<file path="config.mk">
export PLATFORM = asap7
export DESIGN_NAME = rom_read_sequencer
export DESIGN_NICKNAME = d
export VERILOG_FILES = /design/src/rtl/rom_read_sequencer.sv
export SDC_FILE = /design/constraint.sdc
export NUM_CORES = 1
export LEC_CHECK = 0
export BUFFER_PORTS_ARGS = -buffer_cell BUFx2_ASAP7_75t_R
export CAP_MARGIN = 20
export CORE_MARGIN = 1
export CORE_UTILIZATION = 41
export CORNER = TC
export CTS_BUF_LIST = BUFx8_ASAP7_75t_R BUFx16f_ASAP7_75t_R
export DETAILED_ROUTE_END_ITERATION = 12
export PLACE_DENSITY = 0.69
export SYNTH_ARGS = -nofsm -noshare
export SYNTH_HDL_FRONTEND = slang
export SYNTH_SLANG_ARGS = --single-unit
</file>
<file path="constraint.sdc">
# times in ps, capacitances in fF
create_clock -name clk -period 315 [get_ports clk]
set_input_delay 15.75 -clock clk [delete_from_list [all_inputs] [get_ports clk]]
set_output_delay 15.75 -clock clk [all_outputs]
set_load 0.5 [all_outputs]
</file>
<file path="src/rtl/rom_read_sequencer.sv">
// rom_read_sequencer: streams a run of consecutive words out of the 16x4
// lookup ROM onto a valid/ready output. A credit check over the 2-entry
// output buffer plus the one-cycle ROM read latency keeps backpressure from
// ever dropping a word.
// Optional feature: define ROM_SEQ_ABORT_EN to add the 'abort' input, which
// cancels a run in RUN/DRAIN, flushes the buffer and suppresses done.
module rom_read_sequencer #(
  parameter int ADDR_W = 4,
  parameter int DATA_W = 4,
  parameter int CNT_W  = 5
) (
  input  logic              clk,
  input  logic              rst_n,
`ifdef ROM_SEQ_ABORT_EN
  input  logic              abort,
`endif
  input  logic              start,
  input  logic [ADDR_W-1:0] base_addr,
  input  logic [CNT_W-1:0]  count,
  output logic [ADDR_W-1:0] rom_raddr,
  output logic              rom_rd_en,
  input  logic [DATA_W-1:0] rom_dout,
  output logic [DATA_W-1:0] out_data,
  output logic              out_valid,
  input  logic              out_ready,
  output logic              busy,
  output logic              done
);

  typedef enum logic [1:0] {S_IDLE, S_RUN, S_DRAIN} state_t;

  state_t            r_state;
  logic [ADDR_W-1:0] r_addr;
  logic [CNT_W-1:0]  r_count;
  logic [CNT_W-1:0]  r_issued;
  logic              r_busy;
  logic              r_done;
  // A read was issued last cycle, so rom_dout carries its word this cycle.
  logic              r_vld_p1;
  // Output buffer: two entries, circular pointers, explicit occupancy.
  logic [DATA_W-1:0] r_mem_p2 [2];
  logic              r_wptr;
  logic              r_rptr;
  logic [1:0]        r_occ;

  logic              w_abort;
  logic              w_credit_ok;
  logic              w_issue;
  logic              w_wr;
  logic              w_pop;
  logic [CNT_W-1:0]  w_issued_nxt;

`ifdef ROM_SEQ_ABORT_EN
  assign w_abort = abort && (r_state != S_IDLE);
`else
  assign w_abort = 1'b0;
`endif

  // Every issued word must have a buffer slot even if out_ready stays low,
  // so words already buffered and the one in flight both consume credit.
  assign w_credit_ok  = ({1'b0, r_occ} + {2'b00, r_vld_p1}) < 3'd2;
  assign w_issue      = (r_state == S_RUN) && (r_issued < r_count) && w_credit_ok;
  assign w_issued_nxt = r_issued + CNT_W'(1);
  assign w_wr         = r_vld_p1 && !w_abort;
  assign w_pop        = out_valid && out_ready;

  assign rom_rd_en = w_issue;
  assign rom_raddr = r_addr;
  assign out_valid = (r_occ != 2'd0);
  assign out_data  = out_valid ? r_mem_p2[r_rptr] : '0;
  assign busy      = r_busy;
  assign done      = r_done;

  // Control FSM: run bookkeeping, address stepping, busy/done outputs.
  always_ff @(posedge clk or negedge rst_n) begin
    if (!rst_n) begin
      r_state  <= S_IDLE;
      r_addr   <= '0;
      r_count  <= '0;
      r_issued <= '0;
      r_busy   <= 1'b0;
      r_done   <= 1'b0;
    end else begin
      r_done <= 1'b0;
      if (w_abort) begin
        r_state <= S_IDLE;
        r_busy  <= 1'b0;
      end else begin
        case (r_state)
          S_IDLE: begin
            if (start) begin
              r_addr   <= base_addr;
              r_count  <= count;
              r_issued <= '0;
              if (count == '0) begin
                r_done <= 1'b1;
              end else begin
                r_state <= S_RUN;
                r_busy  <= 1'b1;
              end
            end
          end
          S_RUN: begin
            if (w_issue) begin
              r_addr   <= r_addr + ADDR_W'(1);
              r_issued <= w_issued_nxt;
              if (w_issued_nxt == r_count) r_state <= S_DRAIN;
            end
          end
          S_DRAIN: begin
            if (!r_vld_p1 && (r_occ == 2'd0)) begin
              r_state <= S_IDLE;
              r_busy  <= 1'b0;
              r_done  <= 1'b1;
            end
          end
          default: begin
            r_state <= S_IDLE;
            r_busy  <= 1'b0;
          end
        endcase
      end
    end
  end

  // Stage p0 -> p1: remember that a read went out this cycle.
  always_ff @(posedge clk or negedge rst_n) begin
    if (!rst_n) r_vld_p1 <= 1'b0;
    else        r_vld_p1 <= w_issue && !w_abort;
  end

  // Stage p1 -> p2: buffer pointers and occupancy; abort empties the buffer.
  always_ff @(posedge clk or negedge rst_n) begin
    if (!rst_n) begin
      r_wptr <= 1'b0;
      r_rptr <= 1'b0;
      r_occ  <= 2'd0;
    end else if (w_abort) begin
      r_wptr <= 1'b0;
      r_rptr <= 1'b0;
      r_occ  <= 2'd0;
    end else begin
      if (w_wr)  r_wptr <= ~r_wptr;
      if (w_pop) r_rptr <= ~r_rptr;
      if (w_wr && !w_pop)      r_occ <= r_occ + 2'd1;
      else if (!w_wr && w_pop) r_occ <= r_occ - 2'd1;
    end
  end

  // Stage p1 -> p2: capture the ROM word into the slot the write pointer names.
  always_ff @(posedge clk) begin
    if (w_wr) r_mem_p2[r_wptr] <= rom_dout;
  end

`ifndef SYNTHESIS
  // The credit check must make a write into a full buffer impossible.
  always_comb begin
    assert (!(w_wr && !w_pop && (r_occ == 2'd2)));
    assert (r_occ != 2'd3);
  end
`endif

endmodule

</file>
; Yosys cells after proc, flatten, opt, wreduce, memory -nomap -nowiden
; Memory sizes are Yosys's and may differ from the RTL's.
; Cells that the tools add are included.
[classes]
addsub = 5
magnitude_cmp = 2
eq_ne = 8
mux = 25
bitwise_logic = 3
n_reduce_logical = 18
[op_table]
columns = cell, count
row1 = 2-to-1 mux 2 bit, 7
row2 = 2-to-1 mux 4 bit, 3
row3 = 2-to-1 mux 5 bit, 2
row4 = case mux 5 bit (2 select lines), 1
row5 = 2-to-1 mux 1 bit, 8
row6 = "inequality test 2 bit, second input constant", 4
row7 = case mux 4 bit (2 select lines), 1
row8 = logical AND 1 bit, 6
row9 = case mux 2 bit (3 select lines), 1
row10 = nonzero test 2 bit, 3
row11 = "adder 5 x 1 -> 5 bit, second input constant", 1
row12 = equality test 5 bit, 1
row13 = logical NOT 5 bit, 1
row14 = less-than comparator 5 bit, 1
row15 = AND reduction 5 bit, 1
row16 = "adder 4 x 1 -> 4 bit, second input constant", 1
row17 = logical NOT 2 bit, 2
row18 = AND reduction 4 bit, 1
row19 = adder 2 x 1 -> 3 bit, 1
row20 = "less-than comparator 3 x 2 -> 1 bit, second input constant", 1
row21 = inverter 1 bit, 3
row22 = case mux 1 bit (3 select lines), 1
row23 = AND reduction 3 bit, 1
row24 = "adder 2 x 1 -> 2 bit, second input constant", 1
row25 = other kinds (7), 8
[totals]
regBits = 23
ram_bits = 8
input_bits = 17
out_inout_bits = 12
wordCells = 72
memories = 1
[memory_table]
columns = memory, words, width, read_ports, rd_ports_with_merged_regs, write_ports, line
row1 = r_mem_p2, 2, 4, 1, 0, 1, 41  ; logic [DATA_W-1:0] r_mem_p2 [2];

; Logic depth before layout (Yosys ltp)
; Gate-level depths: netlist (run 1).
[logic_depth]
word_depth = 5
ltp_mapped = 7
ltp_nobuf = 6

; Least setup slack after synthesis (run 1)
; No wires, ideal clock.
[synth_timing]
path_type = register -> register
from = reg r_issued[2]
to = reg r_state[0]
setup_ps = 19.9
arrival_ps = 236.9
required_ps = 295.1
setup_slack_ps = 58.2
path_stages_with_launch = 8
n_path_buf = 1
synth_period_minus_slack_ps = 256.8
cell_sequence = DFFASRHQNx1 > INVx2 > AOI22x1 > OA211x2 > OA21x2 > BUFx6f > NAND3x1 > OA211x2
[synth_via]
elab_chain_len = 5
word_cells_on_any_way = 8
classes_between = 1 x add/sub / 1 x order compare / 3 x eq/ne / 3 x reduce/logical
[synth_lines]
columns = item, line
row1 = from (decl), 35  ; logic [CNT_W-1:0] r_issued;
row2 = from (signal assigned), 106  ; r_issued <= w_issued_nxt;
row3 = less-than comparator 5 bit, 62  ; assign w_issue = (r_state == S_RUN) && (r_issued < r_count) && w_credit_ok;
row4 = logical AND 1 bit (2 in a row), 62
row5 = net rom_rd_en, 21  ; output logic rom_rd_en,
row6 = inequality test 2 bit (no source line), n/a
row7 = AND reduction 5 bit (no source line), n/a
row8 = to (signal assigned), 77  ; r_state <= S_IDLE;
row9 = to (signal assigned), 86  ; r_state <= S_IDLE;
row10 = to (signal assigned), 98  ; r_state <= S_RUN;
row11 = to (decl), 32  ; state_t r_state;
; The timed path passes the listed nets, and every way through them passes these cells.
; A chain may end at the register's enable or synchronous reset.

; Worst setup path in the final report (run 1)
[layout_timing]
from = reg r_issued[2]
to = out rom_rd_en
[layout_via]
elab_chain_len = 3
[layout_lines]
columns = item, line
row1 = less-than comparator 5 bit, 62
row2 = logical AND 1 bit (2 in a row), 62
row3 = to (decl), 21
; No other way between the ends.

==> impl_results.md, run 1 <==
* Outcome: finished, final reports clean
* Max Root-Sink Buffers at 2
* Num CTS Buffers at 5
* DRT Wirelength at between 400 and 500 um
* Proportion of synthesized flip-flops having asynchronous set or reset at 74.19%
* Vias in the first global route at around 1700
* Register Area at between 10 and 15 um2
* Gate Count Post-Synth at 190
* WP data required at about 300 ps
* Setup-failing EPs final at 0
* Worst-Margin Slew at around 85 ps
* CP endpoint: rom_rd_en
* Hold path depth at 3
* Via/cell ratio at 5.844
* Unique masters post-synth at 29
* WL/cell at 1.389 um
* All-Layer GR Usage at under 10%
* TritonCTS Sinks at 31
* Worst Hold Class: in -> reg
* Final-report max-slew violation count at 0
* Die ar. at about 98 um2
* Area share of the leading cell type in the synthesized netlist at between 30 and 40%
* Area Overhead vs Synth at 25.10%
* Most common cell after layout, fill and taps aside: BUFx2
* Final Hold Fails at 0
* CTS tree: built
* GPL Wtd Cong at roughly 0.52
* Reg-to-Reg End: r_issued[1]
* Maximum vdd drop at approximately 5.0 mV
* Worst-path clk slew at approximately 15 ps
* Worst slew margin at 73.40%
* Area of the mapped netlist at 25.50 um2
* Leakage power at approximately 22 nW
* Nets at 274
* PD cells at 24760 mW/mm2
* FMAX at roughly 3.4 GHz
* Clock skew at 2.418 ps
* Worst setup path start: r_issued[2]
* Worst Setup End Kind: output pin
* Final ANT Viol Nets at 0
* Mean post-synth cell area at 0.1342 um2
* Most frequent cells in the layout: 42 x BUFx2, 27 x INVx1, 23 x DFFASRHQNx1, 23 x TIEHIx1, 22 x AO21x1
* Largest net degree at the start of global routing at 19
* Post-DP Area at about 30 um2
* # port buffers at 28
* Fin area at 31.90 um2
* RSZ-0062 raised after global routing: no
* FF-to-FF Start: r_count[2]
* Die Span Y at just under 10 um
* Drt first pass iters at 4
* Worst Path Arrival at ~280 ps
* Final period util at 92.74%
* Setup crit start kind: flip-flop
* Total gr overflow at 0
* R2R Setup Slk at 44 ps
* Syn. warnings at 1
* Core ar. at roughly 59 um2
* Top cells by area, synth: DFFASRHQNx1 34%, DFFHQNx1 9.1%, AO21x1 7.5%
* Placement Rows at 28
* Via count at around 1800
* Starting Density at between 40% and 50%
* Worst R2R Path Depth at 6
* Top FF cell, synth: DFFASRHQNx1
* Clock period minus worst slack at 292.1 ps
* Filler Cell Count at 358
* Worst-Skew Late Latency at between 40 and 50 ps
* Clk root buf: BUFx8
* TNS Setup at 0 ps
* Die W at just under 10 um
* Antenna Cells at 0
* Setup repair bufs after CTS at 0
* Synthesized flop and latch total at 31
* H-tree depth at 2
* Initial detailed-routing violation count at 42
* Multi-input gate area at approximately 13 um2
* Hpwl dp at around 330 um
* Max_cap viols at 0
* Layout cell share with drive strength beyond 1 at between 30% and 40%
* Synth area leader: DFFASRHQNx1
* Top-Level Pins at 29
* DR DRC count at 0
* Crit-path max FO at 11
* Register area share after synthesis at roughly 43%
* First-pass GRT wire length at approximately 740 um
* CP Class: reg -> out
cell usage after synthesis (all sizes together), types with 5 or more instances:
master	count
INV	27
AO21	23
DFFASRHQN	23
NOR2	16
OA21	15
NAND2	14
AND2	9
DFFHQN	8
OA211	7
BUF	6
AND3	5
AO32	5
OR3	5
worst min-delay path by stage:
stage               startpoint      endpoint
detailed placement       rst_n  rom_raddr[1]
floorplan                rst_n          busy
global route             start          done
global placement         rst_n  rom_raddr[1]
finish                   start          done
CTS                      start          done
per-layer routing:
metal  vias to the layer above  wire length (um)  global-route usage [%]
M4                          21                29                   2.067
M3                          71               202                   11.06
M2                         987               182                   12.82
M6                           0                 0                       0
M5                           0                21                   2.369
M7                           -                 0                       0
M1                         756                 -                       -
power by group:
part	leakage (nW)	switching (W)	total (W)	internal, W
clock	1.51	0.0000408	0.000107	0.0000657
combinational	14.5	0.000191	0.000421	0.000230
sequential	5.71	0.0000652	0.000262	0.000197
total	21.7	0.000297	0.000790	0.000493
logic make-up (layout without fill, tap and decap cells):
logic type,after synthesis,count (layout),synth area share [%]
AND/OR/NAND/NOR,56,56,19.73
other,1,23,0.1715
buffers and inverters,33,79,6.975
AO/OA/AOI/OAI,64,64,26.64
flip-flops,31,31,43.34
XOR/XNOR,5,5,3.145
worst max-delay path, cell delays in order (launching register included):
cell and delay [ps]:
DFFASRHQNx1 83, INVx2 23, AOI22x1 16, OA211x2 41
OA21x2 38, BUFx2 27
sequential cells by signal, summed over array words and instances (netlist names):
| signal | count |
|---|---|
| busy | 1 |
| r_count | 5 |
| done | 1 |
| r_issued | 5 |
| r_occ | 2 |
| r_vld_p1 | 1 |
| r_mem_p2 | 8 |
| r_state | 2 |
| rom_raddr | 4 |
| r_wptr | 1 |
| r_rptr | 1 |
repair_timing:
action | 4_1_cts | 5_1_grt
hold buffers | 14 | 0
resized for setup | 0 | 0
endpoints found under the hold margin | 38 | 0
cell type report:
| class | count | area share (%) |
|---|---|---|
| well taps | 56 | 5.119 |
| clock inverters | 2 | 0.3199 |
| flip-flops and latches | 31 | 34.64 |
| inverters | 27 | 3.748 |
| repair buffers | 44 | 10.15 |
| tie cells | 23 | 3.154 |
| multi-input cells | 125 | 39.58 |
| clock buffers | 6 | 3.291 |
metrics by stage:
stage	total power (W)	setup WS, ps	hold slack, ps	utilization, %	instances
2_1_floorplan	0.0006281	58.18	-5.413	-	212
3_3_place_gp	0.0006820	43.68	35.58	50.22	292
3_5_place_dp	0.0006836	43.91	35.95	50.22	292
4_1_cts	0.0007940	23.29	6.969	53.89	314
5_1_grt	0.0008260	12.07	6.672	53.89	314
6_report	0.0007898	22.86	7.254	53.89	314
No activity file was read; power rests on OpenSTA's default activity.
==> run 2: changes to the inputs <==
--- a/config.mk
+++ b/config.mk
@@ -5,6 +5,7 @@
 export SDC_FILE = /design/constraint.sdc
 export NUM_CORES = 1
 export LEC_CHECK = 0
+export ABC_AREA = 1
 export BUFFER_PORTS_ARGS = -buffer_cell BUFx2_ASAP7_75t_R
 export CAP_MARGIN = 20
 export CORE_MARGIN = 1
==> impl_results.md, run 2 <==
* Outcome: finished, final reports clean
* H-tree depth at 2
* Vias in the first global route at 1745
* Final ANT Viol Nets at 0
* Layout cell share with drive strength beyond 1 at about a third
* Post-synthesis xor/xnor area fraction at 6.594%
* First-pass GRT wire length at 758 um
* Die W at 10.08 um
* Hold_ws at between 3 and 4 ps
* FF-to-FF Start: r_state[0]
* Setup-failing EPs final at 0
* Worst-path clk slew at 15 ps
* Adder-Cell Fraction of Synth Area at 0%
* All-Layer GR Usage at ~6%
* Crit-path max FO at 9
* TNS Setup at 0 ps
* Filler Cell Count at roughly 340
* Nets at roughly 280
* DP Cell Count at between 300 and 400
* Core ar. at ~63 um2
* Syn. warnings at 1
* Final Hold Fails at 0
* Drt first pass iters at 3
* Max Root-Sink Buffers at 2
* Mean post-synth cell area at around 0.14 um2
* Top-Level Pins at 29
* Die Span Y at 10.08 um
* Top cells by area, synth: DFFASRHQNx1 33%, DFFHQNx1 8.7%, NOR2x1 6.2%
* Most common cell after layout, fill and taps aside: BUFx2
* Synthesized flop and latch total at 31
* Proportion of synthesized flip-flops having asynchronous set or reset at roughly three quarters
* Worst Hold Class: in -> reg
* Gate Count Post-Synth at a little under 200
* Placement Rows at 29
* # port buffers at 28
* Num CTS Buffers at 5
* Unique masters post-synth at 30
* DRT Wirelength at approximately 450 um
* Synth top cells by count: 29 x INVx1, 23 x DFFASRHQNx1, 19 x NOR2x1, 17 x NAND2x1, 15 x AO21x1
* Clk root buf: BUFx8
* Area of the mapped netlist at 26.75 um2
* Worst-Margin Slew at between 90 and 100 ps
* Post-synthesis simple-gate area fraction at between 20% and 30%
* WL/cell at around 1.4 um
* Multi-input gate area at approximately 14 um2
* TritonCTS Sinks at 31
* Max FFs per register at 8
* Main combinational cell family by area after synthesis: simple AND/OR/NAND/NOR gates
* Hold Crit Start: base_addr[1]
* Worst setup path start: r_state[0]
* Antenna Cells at 0
* Cts hold-fix bufs at 12
* Worst-Skew Late Latency at 47 ps
* CTS tree: built
* Largest regs: r_mem_p2 x8, r_count x5, r_issued x5
* Starting Density at 42.47%
* Setup repair bufs after CTS at 0
* Max_cap viols at 0
* Setup crit start kind: flip-flop
* Register area share after synthesis at 41.31%
* Final-report max-slew violation count at 0
* Synth area leader: DFFASRHQNx1
* FMAX at roughly 3.5 GHz
* RSZ-0062 raised after global routing: no
* Top FF cell, synth: DFFASRHQNx1
* Fin area at ~34 um2
* Clock period minus worst slack at 282.9 ps
* DR DRC count at 0
* Via/cell ratio at between 5 and 6
* Register Area at approximately 11 um2
* Area share of the leading cell type in the synthesized netlist at about a third
* Reg with most FFs: r_mem_p2
* Die ar. at between 100 and 150 um2
* Post-CTS sizing at 0
* CP Class: reg -> reg
* Initial detailed-routing violation count at 32
* Maximum vdd drop at about 4.1 mV
* Post-synthesis compound-gate area fraction at a little over a fifth
* Worst Path Arrival at around 310 ps
* Largest net degree at the start of global routing at 21
* Leakage power at 22.87 nW
* GPL Wtd Cong at 0.5135
* Finished Layout Cells at 323
* Most frequent cells in the layout: 40 x BUFx2, 29 x INVx1, 23 x DFFASRHQNx1, 23 x TIEHIx1, 19 x NOR2x1
* Final period util at between 80% and 90%
* Worst slew margin at a little over two thirds
* WP data required at 346 ps
* Worst Setup End Kind: flip-flop
* Hpwl dp at 346.6 um
* Area Overhead vs Synth at 25.94%
* Via count at between 1500 and 2000
* Total gr overflow at 0
* Post-DP Area at between 30 and 40 um2
* Clock skew at ~2.6 ps
* Most frequent cell after synthesis: INVx1
* PD cells at 25140 mW/mm2
[run 2: cell families (layout without fill, tap and decap cells)]
group | count (synthesis) | count (layout)
buf+inv | 40 | 85
xor+xnor | 11 | 11
flops | 31 | 31
simple gates | 63 | 63
compound gates | 52 | 52
other cells | 1 | 23
[run 2: per-layer routing]
layer	track usage, %	routed length, um
M2	13.33	188
M5	2.325	19
M7	0	0
M4	2.474	34
M6	0	0
M3	11.23	211
[run 2: layout make-up]
cell class / instances / share of cell area, %
tap: 58 / 5.019
clock buffer: 8 / 4.587
inverter: 31 / 4.154
timing repair buffer: 46 / 10.21
multi-input combinational: 126 / 40.24
tie: 23 / 2.986
sequential: 31 / 32.80
[run 2: where the power goes]
group	switching (W)	leakage, nW	internal (W)
Sequential	0.0000619	5.67	0.000198
Clock	0.0000445	2.18	0.0000965
Combinational	0.000221	15.0	0.000225
[run 2: path summary, 6_finish.rpt]
check / end / depth (start not counted) / slack (ps)
worst max-delay path: rom_raddr[1] / 8 / 32
worst min-delay path: rom_raddr[1] / 4 / 3
worst max register to register: rom_raddr[1] / 8 / 32
worst min register to register: rom_raddr[0] / 1 / 63
max in group asynchronous: r_count[1] / 4 / 241
min in group asynchronous: r_count[4] / 3 / 11
[run 2: worst max-delay path, stage by stage, from the launching register on]
cell,delay [ps]
DFFASRHQNx1,74
INVx2,24
NAND2x2,11
OR3x1,31
AOI21x1,40
NOR2x2,36
INVx3,21
AOI21x1,14
AOI21x1,13
[run 2: stage by stage]
step	utilization [%]	total power, W	setup WS (ps)
finish	53.48	0.0008471	32.06
global route	53.48	0.0008810	19.38
CTS	53.48	0.0008521	32.07
detailed placement	49.64	0.0007086	30.18
global placement	49.64	0.0007062	33.33
floorplan	-	0.0006381	40.06
==> run 3: changes to the inputs <==
--- a/config.mk
+++ b/config.mk
@@ -9,11 +9,12 @@
 export BUFFER_PORTS_ARGS = -buffer_cell BUFx2_ASAP7_75t_R
 export CAP_MARGIN = 20
 export CORE_MARGIN = 1
-export CORE_UTILIZATION = 41
+export CORE_UTILIZATION = 57
 export CORNER = TC
 export CTS_BUF_LIST = BUFx8_ASAP7_75t_R BUFx16f_ASAP7_75t_R
 export DETAILED_ROUTE_END_ITERATION = 12
-export PLACE_DENSITY = 0.69
+export PLACE_DENSITY = 0.88
+export REMOVE_ABC_BUFFERS = 1
 export SYNTH_ARGS = -nofsm -noshare
 export SYNTH_HDL_FRONTEND = slang
 export SYNTH_SLANG_ARGS = --single-unit
==> impl_results.md, run 3 (synthesis results as in run 2) <==
* Outcome: finished, final reports clean
* Drt first pass iters at 3
* Worst-path clk slew at roughly 15 ps
* Most common cell after layout, fill and taps aside: BUFx2
* Post-DP Area at a little over 30 um2
* TritonCTS Sinks at 31
* First-pass GRT wire length at ~750 um
* Hold_ws at 3.484 ps
* CP Class: reg -> reg
* Placement Rows at 25
* TNS Setup at 0 ps
* Fin area at 33.17 um2
* Vias in the first global route at approximately 1800
* Antenna Cells at 0
* R2R Setup Slk at ~27 ps
* H-tree depth at 2
* Pwr Total at just over 0.0008 W
* Area Overhead vs Synth at 23.98%
* GPL Wtd Cong at about 0.52
* Hold Crit Start: base_addr[1]
* Worst Hold Class: in -> reg
* Die W at 8.851 um
* Largest regs: r_mem_p2 x8, r_count x5, r_issued x5
* Max_cap viols at 0
* # port buffers at 28
* All-Layer GR Usage at between 7 and 8%
* DRT Wirelength at between 400 and 500 um
* Max FFs per register at 8
* FF-to-FF Start: r_issued[1]
* Max stage delay on crit path at roughly 84 ps
* CTS tree: built
* Worst Path Arrival at around 320 ps
* Leakage power at between 20 and 25 nW
* Worst Setup End Kind: flip-flop
* Most frequent CP cell: AOI21x1
* Die Span Y at 8.851 um
* Max Root-Sink Buffers at 2
* Num CTS Buffers at 5
* Post-CTS sizing at 0
* DR DRC count at 0
* Largest net degree at the start of global routing at 17
* Worst-Margin Slew at between 70 and 80 ps
* Hold path depth at 4
* Clk root buf: BUFx8
* Via/cell ratio at 5.892
* Hpwl dp at about 340 um
* Clock skew at between 2 and 2.5 ps
* Via count at 1862
* Layout cell share with drive strength beyond 1 at 33.46%
* WP data required at approximately 340 ps
* FMAX at roughly 3.5 GHz
* Worst R2R Path Depth at 8
* Hold endpoint: rom_raddr[1]
* Initial detailed-routing violation count at 21
* CP max stage cell: DFFASRHQNx1
* Crit-path max FO at 9
* Setup crit start kind: flip-flop
* Worst-Skew Late Latency at about 47 ps
* Final-report max-slew violation count at 0
* WL/cell at 1.405 um
* Final Hold Fails at 0
* Multi-input gate area at 13.56 um2
* Starting Density at just under 60%
* Most frequent cells in the layout: 40 x BUFx2, 30 x INVx1, 23 x DFFASRHQNx1, 23 x TIEHIx1, 19 x NOR2x1
* Maximum vdd drop at 4.820 mV
* Core ar. at around 46 um2
* Setup repair bufs after CTS at 0
* Setup-failing EPs final at 0
* Worst-path cell chain: INVx1 -> AOI22x1 -> NAND3x1 -> AOI21x1 -> NOR2x2 -> INVx3 -> AOI21x1 -> AOI21x1
* PD cells at ~25000 mW/mm2
* Register Area at 11.05 um2
* Cts hold-fix bufs at 12
* Total gr overflow at 0
* Final period util at roughly nine tenths
* Nets at approximately 280
* Clock period minus worst slack at a little under 300 ps
* Reg with most FFs: r_mem_p2
* RSZ-0062 raised after global routing: no
* Final ANT Viol Nets at 0
* Worst slew margin at about three quarters
* Reg-to-Reg End: rom_raddr[1]
* Die ar. at 78.34 um2
* Top-Level Pins at 29
* Filler Cell Count at around 220
## run 3: changes by cell type in the layout (fill, tap and decap cells not counted), sizes merged
| cell | previous run | this run |
|---|---|---|
| BUF | 54 | 53 |
| INV | 31 | 33 |
## run 3: how the worst max path moves through the flow
stage / from / to / cells after the start
3_5_place_dp: r_issued[1] / rom_raddr[1] / 8
4_1_cts: r_issued[1] / rom_raddr[1] / 8
6_report: r_issued[1] / rom_raddr[1] / 8
3_3_place_gp: r_issued[1] / rom_raddr[1] / 8
5_1_grt: r_issued[1] / rom_raddr[1] / 8
2_1_floorplan: r_state[0] / rom_raddr[1] / 8
## run 3: power by group
group / internal, W / switching, W
sequential: 0.000198 / 0.0000617
clock: 0.0000662 / 0.0000428
combinational: 0.000230 / 0.000224
total: 0.000494 / 0.000329
## run 3: area by class of cell
cell class / count / share of cell area [%]
Multi-Input combinational cell: 126 / 40.88
Sequential cell: 31 / 33.32
Timing Repair Buffer: 47 / 10.64
Tap cell: 50 / 4.396
Inverter: 31 / 4.220
Clock buffer: 6 / 3.165
Tie cell: 23 / 3.033
Clock inverter: 2 / 0.3516
## run 3: critical path, delay by kind of cell (launching register included)
family | cells | cell delay, ps
compound gates | 4 | 86
buf+inv | 2 | 50
flops | 1 | 84
simple gates | 2 | 48
## run 3: metal layers
layer / up-vias / part of all wire, % / track usage (%) / wire length [um]
M5: 0 / 3.6 / 2.679 / 16
M2: 986 / 36 / 15.58 / 160
M1: 742 / - / - / -
M3: 108 / 51 / 15.71 / 226
M4: 26 / 9.2 / 3.142 / 41
M6: 0 / 0 / 0 / 0
M7: - / 0 / 0 / 0
## run 3: metrics by stage
step / setup WS (ps) / cells / utilization (%)
global route: 13.85 / 316 / 72.22
floorplan: 37.02 / 211 / -
finish: 26.58 / 316 / 72.22
global placement: 35.85 / 296 / 67.78
CTS: 27.90 / 316 / 72.22
detailed placement: 27.49 / 296 / 67.78
